File: src/rtl/float_mul_pipeline_tagged_if.sv
// Issue/result bundle for float_mul_pipeline_tagged: operands and tag in,
// tagged product out, valid/ready on both sides plus the occupancy count.
interface float_mul_pipeline_tagged_if #(
  parameter int STAGES    = 3,
  parameter int TAG_WIDTH = 4
);
  localparam int CNT_W = $clog2(STAGES + 1);

  logic                 req;
  logic                 in_ready;
  logic [31:0]          a;
  logic [31:0]          b;
  logic [TAG_WIDTH-1:0] tag_in;
  logic                 ack;
  logic                 out_ready;
  logic [31:0]          out;
  logic [TAG_WIDTH-1:0] tag_out;
  logic [CNT_W-1:0]     inflight;

  modport master (
    output req, a, b, tag_in, out_ready,
    input  in_ready, ack, out, tag_out, inflight
  );

  modport slave (
    input  req, a, b, tag_in, out_ready,
    output in_ready, ack, out, tag_out, inflight
  );
endinterface

File: src/rtl/float_mul_pipeline_tagged.sv
// Fully pipelined single-precision multiplier with caller tags and a whole-pipe output stall.
// Define FLOAT_MUL_ROUND_NEAREST_EN for round-to-nearest-even; the default build truncates.
module float_mul_pipeline_tagged #(
  parameter int STAGES    = 3,
  parameter int TAG_WIDTH = 4
) (
  input logic                        clk,
  input logic                        rst,
  float_mul_pipeline_tagged_if.slave io
);
  localparam int CNT_W = $clog2(STAGES + 1);
  localparam int TAIL  = STAGES - 2;  // pack stage plus trailing delay registers

  typedef enum logic [1:0] {SP_NONE, SP_NAN, SP_INF, SP_ZERO} special_e;

  typedef struct packed {
    logic                 sign;
    logic signed [9:0]    exp;
    special_e             spec;
    logic [23:0]          ma;
    logic [23:0]          mb;
    logic [TAG_WIDTH-1:0] tag;
  } s1_t;

  typedef struct packed {
    logic                 sign;
    logic signed [9:0]    exp;
    special_e             spec;
    logic [47:0]          prod;
    logic [TAG_WIDTH-1:0] tag;
  } s2_t;

  typedef struct packed {
    logic [31:0]          data;
    logic [TAG_WIDTH-1:0] tag;
  } res_t;

  logic              stall, accept, retire;
  logic [STAGES-1:0] vld_q, vld_d;
  s1_t               s1_q, s1_d;
  s2_t               s2_q, s2_d;
  res_t              res_q [TAIL];
  res_t              res_d [TAIL];
  res_t              pack_res;
  logic [CNT_W-1:0]  inflight_q, inflight_d;

  assign io.ack      = vld_q[STAGES-1];
  assign stall       = io.ack & ~io.out_ready;
  assign io.in_ready = ~stall;
  assign accept      = io.req & ~stall;
  assign retire      = io.ack & io.out_ready;
  assign io.out      = res_q[TAIL-1].data;
  assign io.tag_out  = res_q[TAIL-1].tag;
  assign io.inflight = inflight_q;

  // S1: unpack and classify. Exponent field 0 means zero (denormals flushed).
  logic [7:0] ea, eb;
  logic       za, zb, ia, ib, na, nb;

  assign ea = io.a[30:23];
  assign eb = io.b[30:23];
  assign za = (ea == 8'h00);
  assign zb = (eb == 8'h00);
  assign ia = (ea == 8'hFF) && (io.a[22:0] == 23'd0);
  assign ib = (eb == 8'hFF) && (io.b[22:0] == 23'd0);
  assign na = (ea == 8'hFF) && (io.a[22:0] != 23'd0);
  assign nb = (eb == 8'hFF) && (io.b[22:0] != 23'd0);

  always_comb begin
    // NOTE: each stage defaults to its held value first, so no path through the block can infer a latch.
    s1_d = s1_q;
    if (!stall) begin
      s1_d.sign = io.a[31] ^ io.b[31];
      s1_d.exp  = $signed({2'b00, ea}) + $signed({2'b00, eb}) - 10'sd127;
      if (na || nb || (ia && zb) || (ib && za)) s1_d.spec = SP_NAN;
      else if (ia || ib)                        s1_d.spec = SP_INF;
      else if (za || zb)                        s1_d.spec = SP_ZERO;
      else                                      s1_d.spec = SP_NONE;
      s1_d.ma  = {1'b1, io.a[22:0]};
      s1_d.mb  = {1'b1, io.b[22:0]};
      s1_d.tag = io.tag_in;
    end
  end

  // S2: full 48-bit mantissa product.
  always_comb begin
    s2_d = s2_q;
    if (!stall) begin
      s2_d.sign = s1_q.sign;
      s2_d.exp  = s1_q.exp;
      s2_d.spec = s1_q.spec;
      s2_d.prod = {24'd0, s1_q.ma} * {24'd0, s1_q.mb};
      s2_d.tag  = s1_q.tag;
    end
  end

  // S3: normalise, round, pack.
  logic [22:0]       mant, mant_f;
  logic              guard, sticky, round_up;
  logic [23:0]       mant_r;
  logic signed [9:0] exp_n, exp_f;

  always_comb begin
    if (s2_q.prod[47]) begin
      mant   = s2_q.prod[46:24];
      guard  = s2_q.prod[23];
      sticky = |s2_q.prod[22:0];
      exp_n  = s2_q.exp + 10'sd1;
    end else begin
      mant   = s2_q.prod[45:23];
      guard  = s2_q.prod[22];
      sticky = |s2_q.prod[21:0];
      exp_n  = s2_q.exp;
    end
  end

`ifdef FLOAT_MUL_ROUND_NEAREST_EN
  assign round_up = guard & (sticky | mant[0]);
`else
  // Truncation ignores the discarded bits.
  logic round_bits_unused;
  assign round_bits_unused = guard ^ sticky;
  assign round_up          = 1'b0;
`endif

  assign mant_r = {1'b0, mant} + {23'd0, round_up};

  always_comb begin
    exp_f  = exp_n;
    mant_f = mant_r[22:0];
    if (mant_r[23]) begin
      exp_f  = exp_n + 10'sd1;
      mant_f = '0;
    end
    pack_res.tag  = s2_q.tag;
    pack_res.data = '0;
    unique case (s2_q.spec)
      SP_NAN:  pack_res.data = 32'h7FC0_0000;
      SP_INF:  pack_res.data = {s2_q.sign, 8'hFF, 23'd0};
      SP_ZERO: pack_res.data = {s2_q.sign, 31'd0};
      default: begin
        if (exp_f >= 10'sd255)   pack_res.data = {s2_q.sign, 8'hFF, 23'd0};
        else if (exp_f <= 10'sd0) pack_res.data = {s2_q.sign, 31'd0};
        else                     pack_res.data = {s2_q.sign, exp_f[7:0], mant_f};
      end
    endcase
  end

  // Tail, valid chain and occupancy.
  always_comb begin
    vld_d    = stall ? vld_q : {vld_q[STAGES-2:0], accept};
    res_d[0] = stall ? res_q[0] : pack_res;
    for (int i = 1; i < TAIL; i++) res_d[i] = stall ? res_q[i] : res_q[i-1];
    inflight_d = inflight_q;
    if (accept && !retire)      inflight_d = inflight_q + CNT_W'(1);
    else if (!accept && retire) inflight_d = inflight_q - CNT_W'(1);
  end

  always_ff @(posedge clk or negedge rst) begin
    if (!rst) begin
      // NOTE: data registers are cleared along with the valids because out and tag_out must read 0 in reset.
      vld_q      <= '0;
      s1_q       <= '0;
      s2_q       <= '0;
      inflight_q <= '0;
      for (int i = 0; i < TAIL; i++) res_q[i] <= '0;
    end else begin
      // NOTE: non-blocking updates let every stage sample its upstream neighbour's pre-edge value.
      vld_q      <= vld_d;
      s1_q       <= s1_d;
      s2_q       <= s2_d;
      inflight_q <= inflight_d;
      for (int i = 0; i < TAIL; i++) res_q[i] <= res_d[i];
    end
  end
endmodule

File: src/flat_wrapper.sv
// flat-port wrapper written by rule: the top's interface ports become plain ports
module float_mul_pipeline_tagged_flat 
#(
  parameter int STAGES    = 3,
  parameter int TAG_WIDTH = 4
)
  (clk, rst, io_req, io_a, io_b, io_tag_in, io_out_ready, io_in_ready, io_ack, io_out, io_tag_out, io_inflight);
  float_mul_pipeline_tagged_if #(.STAGES(STAGES), .TAG_WIDTH(TAG_WIDTH)) io_i ();
  input logic clk;
  input logic rst;
  input wire logic [$bits(io_i.req)-1:0] io_req;
  input wire logic [$bits(io_i.a)-1:0] io_a;
  input wire logic [$bits(io_i.b)-1:0] io_b;
  input wire logic [$bits(io_i.tag_in)-1:0] io_tag_in;
  input wire logic [$bits(io_i.out_ready)-1:0] io_out_ready;
  output wire logic [$bits(io_i.in_ready)-1:0] io_in_ready;
  output wire logic [$bits(io_i.ack)-1:0] io_ack;
  output wire logic [$bits(io_i.out)-1:0] io_out;
  output wire logic [$bits(io_i.tag_out)-1:0] io_tag_out;
  output wire logic [$bits(io_i.inflight)-1:0] io_inflight;
  assign io_i.req = io_req;
  assign io_i.a = io_a;
  assign io_i.b = io_b;
  assign io_i.tag_in = io_tag_in;
  assign io_i.out_ready = io_out_ready;
  assign io_in_ready = io_i.in_ready;
  assign io_ack = io_i.ack;
  assign io_out = io_i.out;
  assign io_tag_out = io_i.tag_out;
  assign io_inflight = io_i.inflight;
  float_mul_pipeline_tagged #(.STAGES(STAGES), .TAG_WIDTH(TAG_WIDTH)) u_core (.clk(clk), .rst(rst), .io(io_i));
endmodule
File: config.mk
export PLATFORM = asap7
export DESIGN_NAME = float_mul_pipeline_tagged_flat
export DESIGN_NICKNAME = d
export VERILOG_FILES = /design/src/rtl/float_mul_pipeline_tagged_if.sv /design/src/rtl/float_mul_pipeline_tagged.sv /design/src/flat_wrapper.sv
export SDC_FILE = /design/constraint.sdc
export NUM_CORES = 2
export LEC_CHECK = 0
export BUFFER_PORTS_ARGS = -buffer_cell BUFx2_ASAP7_75t_R
export CAP_MARGIN = 40
export CORE_MARGIN = 2.5
export CORE_UTILIZATION = 24
export CORNER = TC
export CTS_CLUSTER_SIZE = 8
export DETAILED_ROUTE_END_ITERATION = 10
export GPL_TIMING_DRIVEN = 0
export HOLD_SLACK_MARGIN = 5.0
export PLACE_DENSITY = 0.49
export SLEW_MARGIN = 20
export SYNTH_ARGS = -nofsm -noshare
export SYNTH_HDL_FRONTEND = slang
export SYNTH_SLANG_ARGS = --single-unit
File: constraint.sdc
# times in ps, capacitances in fF
create_clock -name clk -period 880 [get_ports clk]
set_input_delay 176 -clock clk [delete_from_list [all_inputs] [get_ports clk]]
set_output_delay 176 -clock clk [all_outputs]
set_load 5 [all_outputs]
==> impl_results.md <==
* Overall die width at 44.6 um
* Vert. Die Dim at 44.6 um
* CTS max path bufs at 2
* Top cells by area, synth: FAx1 (25%), DFFASRHQNx1 (15%), NOR2x1 (15%)
* Dominant synthesized flop cell: DFFASRHQNx1
* Final setup viols at 25
* Most common cell after layout, fill and taps aside: INVx1
* Fillers at 7,349
* Port bufs at 111
* CP startpoint kind: flip-flop
* Skew final at 25.9 ps
* Cells after Synth at 3,346
* Clock transition at the registers of the reported paths at 15 ps
* Vias in the first global route at 25,600
* Synth Warn # at 1
* DR WL/cell at 2.75 um
* Routed M4 length at 1410 um
* RSZ-0062 raised after global routing: true
* # DRC at 0
* Outcome: complete, but fails checks
* Sequential fraction of the synthesis area at 0.148
* Synth top area share at 0.255
* Clock Latency Late Sink at 104 ps
* Drt total wl at 11,500 um
* Worst Hold Margin at 53.1 ps
* Worst-Margin Slew at 145 ps
* DR iter-0 viols at 523
* Root buffer cell: BUFx8
* Worst setup EP type: flip-flop
* Max stage delay on crit path at 73 ps
* Largest net degree at the start of global routing at 60
* Critical path data required time at 952 ps
* CP Max Fanout at 5
* Detail Placement HPWL at 9430 um
* Synthesized area at 376 um2
* CTS Hold Bufs at 0
* Die Area at 1990 um2
* Final hold viol count at 0
* Proportion of layout cells with a drive suffix above 1 at 0.286
* Critical path's top delay family: adder cells
* Synthesized flop and latch total at 147
* Final critical-path share of the clock period at 1.09
* Setup TNS at -1555 ps
* Core ar. at 1550 um2
* Slowest cell on crit path: FAx1
* Period minus WS final at 963 ps
* Row cnt at 145
* Post-Layout Inst Area at 436 um2
* H-tree Lvls at 4
* Relative slew margins at 0.546
* Max_cap viols at 0
* WL M3 at 5450 um
* Biggest area consumer among synthesized cells: FAx1
* Pins Over Slew Limit at 0
* ANT nets after route at 0
* M2 wire length at 4380 um
* Clock Sinks at 147
* Netlist cell types at 47
* Failing checks: negative setup slack
* Worst path bufs/invs at 11
* CTS tree: done
* Synthesis-to-finish area growth at 15.8%
* # diodes at 0
* First-pass GRT wire length at 16,600 um
* Via density at 6.74
* CTS Buf Count at 17
* Setup WS post-layout at -82.9 ps
* WP data arrival at 1035 ps
* Grt ovf at 0
* Top Ports at 112
* Ys async rst share at 1.00
* Highest-count cells in the layout ignoring fill and taps: INVx1 (900), NOR2x1 (618), FAx1 (470)
* Via Count at 28,100
* Hold Path Class: reg2reg
* Setup CP Type: reg2reg
* GRT Overall Usage at 0.0692
* Drt first pass iters at 4
* GPL Wtd Cong at 0.604
* Initial Utilization at 0.243
* Area of placed instances at 406 um2
* Avg Cell Area, Syn at 0.113 um2
* FMAX at 1040 MHz
* Count of nets after finishing at 4,341
Yosys cell counts, drive strengths merged, types with 2 or more instances:
cell type / count
DFFASRHQN: 147
OA21: 50
AOI22: 7
OA211: 20
NAND2: 54
AND5: 3
AOI221: 3
NOR2: 633
OR5: 11
AOI21: 31
OR4: 27
INV: 900
AO22: 6
BUF: 195
OAI21: 25
AO31: 2
OR3: 42
AND2: 96
AO32: 2
XNOR2: 108
OAI22: 33
AO21: 133
XOR2: 92
OA31: 5
FA: 470
MAJ: 68
AND4: 11
OR2: 105
AND3: 41
AO221: 7
NAND3: 4
NOR3: 5
AO211: 6
repair_timing:
item	CTS	global route
gates resized for setup	137	59
pin swaps	93	61
endpoints found under the setup margin	25	25
cloned	0	0
setup buffers	125	50
routing by layer:
metal,vias to the layer above,GRT usage
M3,1632,0.135
M4,148,0.0298
M7,-,0
M1,9486,-
M6,0,0
M2,16900,0.161
M5,2,0.0105
worst reg2reg max path, delay by kind of cell, from the launching register on:
| kind | cells | stage delay [ps] |
|---|---|---|
| AOI/OAI and AO/OA | 5 | 160 |
| adders and majority gates | 7 | 357 |
| buffers and inverters | 11 | 255 |
| DFF | 1 | 60 |
| and+or+nand+nor | 5 | 100 |
kinds of logic after synthesis:
kind of cell / after synthesis / share of synthesized area
buf+inv: 1095 / 0.143
simple gates: 1032 / 0.245
fa+ha+maj: 538 / 0.279
compound gates: 333 / 0.0998
xor+xnor: 200 / 0.0855
flops: 147 / 0.148
other cells: 1 / 0.000116
registers in the layout, summed over array words and instances, names as in the netlist:
name,flops
u_core.io.out,32
u_core.pack_res,4
u_core.s2_q,38
u_core.vld_q,3
u_core.io.inflight,2
u_core.s1_q,64
u_core.io.tag_out,4
per-stage QoR:
step	instances	setup WS (ps)	util
after global placement	3966	-178	0.262
after floorplan	3492	-7.33	-
after detailed placement	3968	-173	0.262
after CTS	4124	-75.3	0.277
final	4174	-82.9	0.282
after global routing	4174	-124	0.282
path summary, 6_finish.rpt:
kind	start	endpoint	slack (ps)	cells past startpoint
hold / removal	u_core.s1_q[57]	u_core.s2_q[57]	53	1
setup / recovery	u_core.s1_q[42]	u_core.s2_q[40]	-83	28
max in group asynchronous	rst	u_core.s1_q[44]	687	2
min in group asynchronous	rst	u_core.io.tag_out[0]	84	1
hold reg to reg	u_core.s1_q[57]	u_core.s2_q[57]	53	1
setup reg to reg	u_core.s1_q[42]	u_core.s2_q[40]	-83	28
layout make-up:
class / instances / area, um2 / share of cell area
clock buffer: 20 / 5.76 / 0.0132
inverter: 900 / 39.4 / 0.0903
timing repair buffer: 288 / 24.9 / 0.0572
multi-input combinational: 2103 / 268 / 0.615
clock inverter: 11 / 1.75 / 0.00401
tap: 363 / 10.6 / 0.0243
tie: 147 / 6.43 / 0.0148
sequential: 147 / 55.7 / 0.128
buffer: 195 / 23.1 / 0.0530
Power is not shown: default switching activity piles up to over one toggle a cycle in this logic, so the estimate is an artifact.
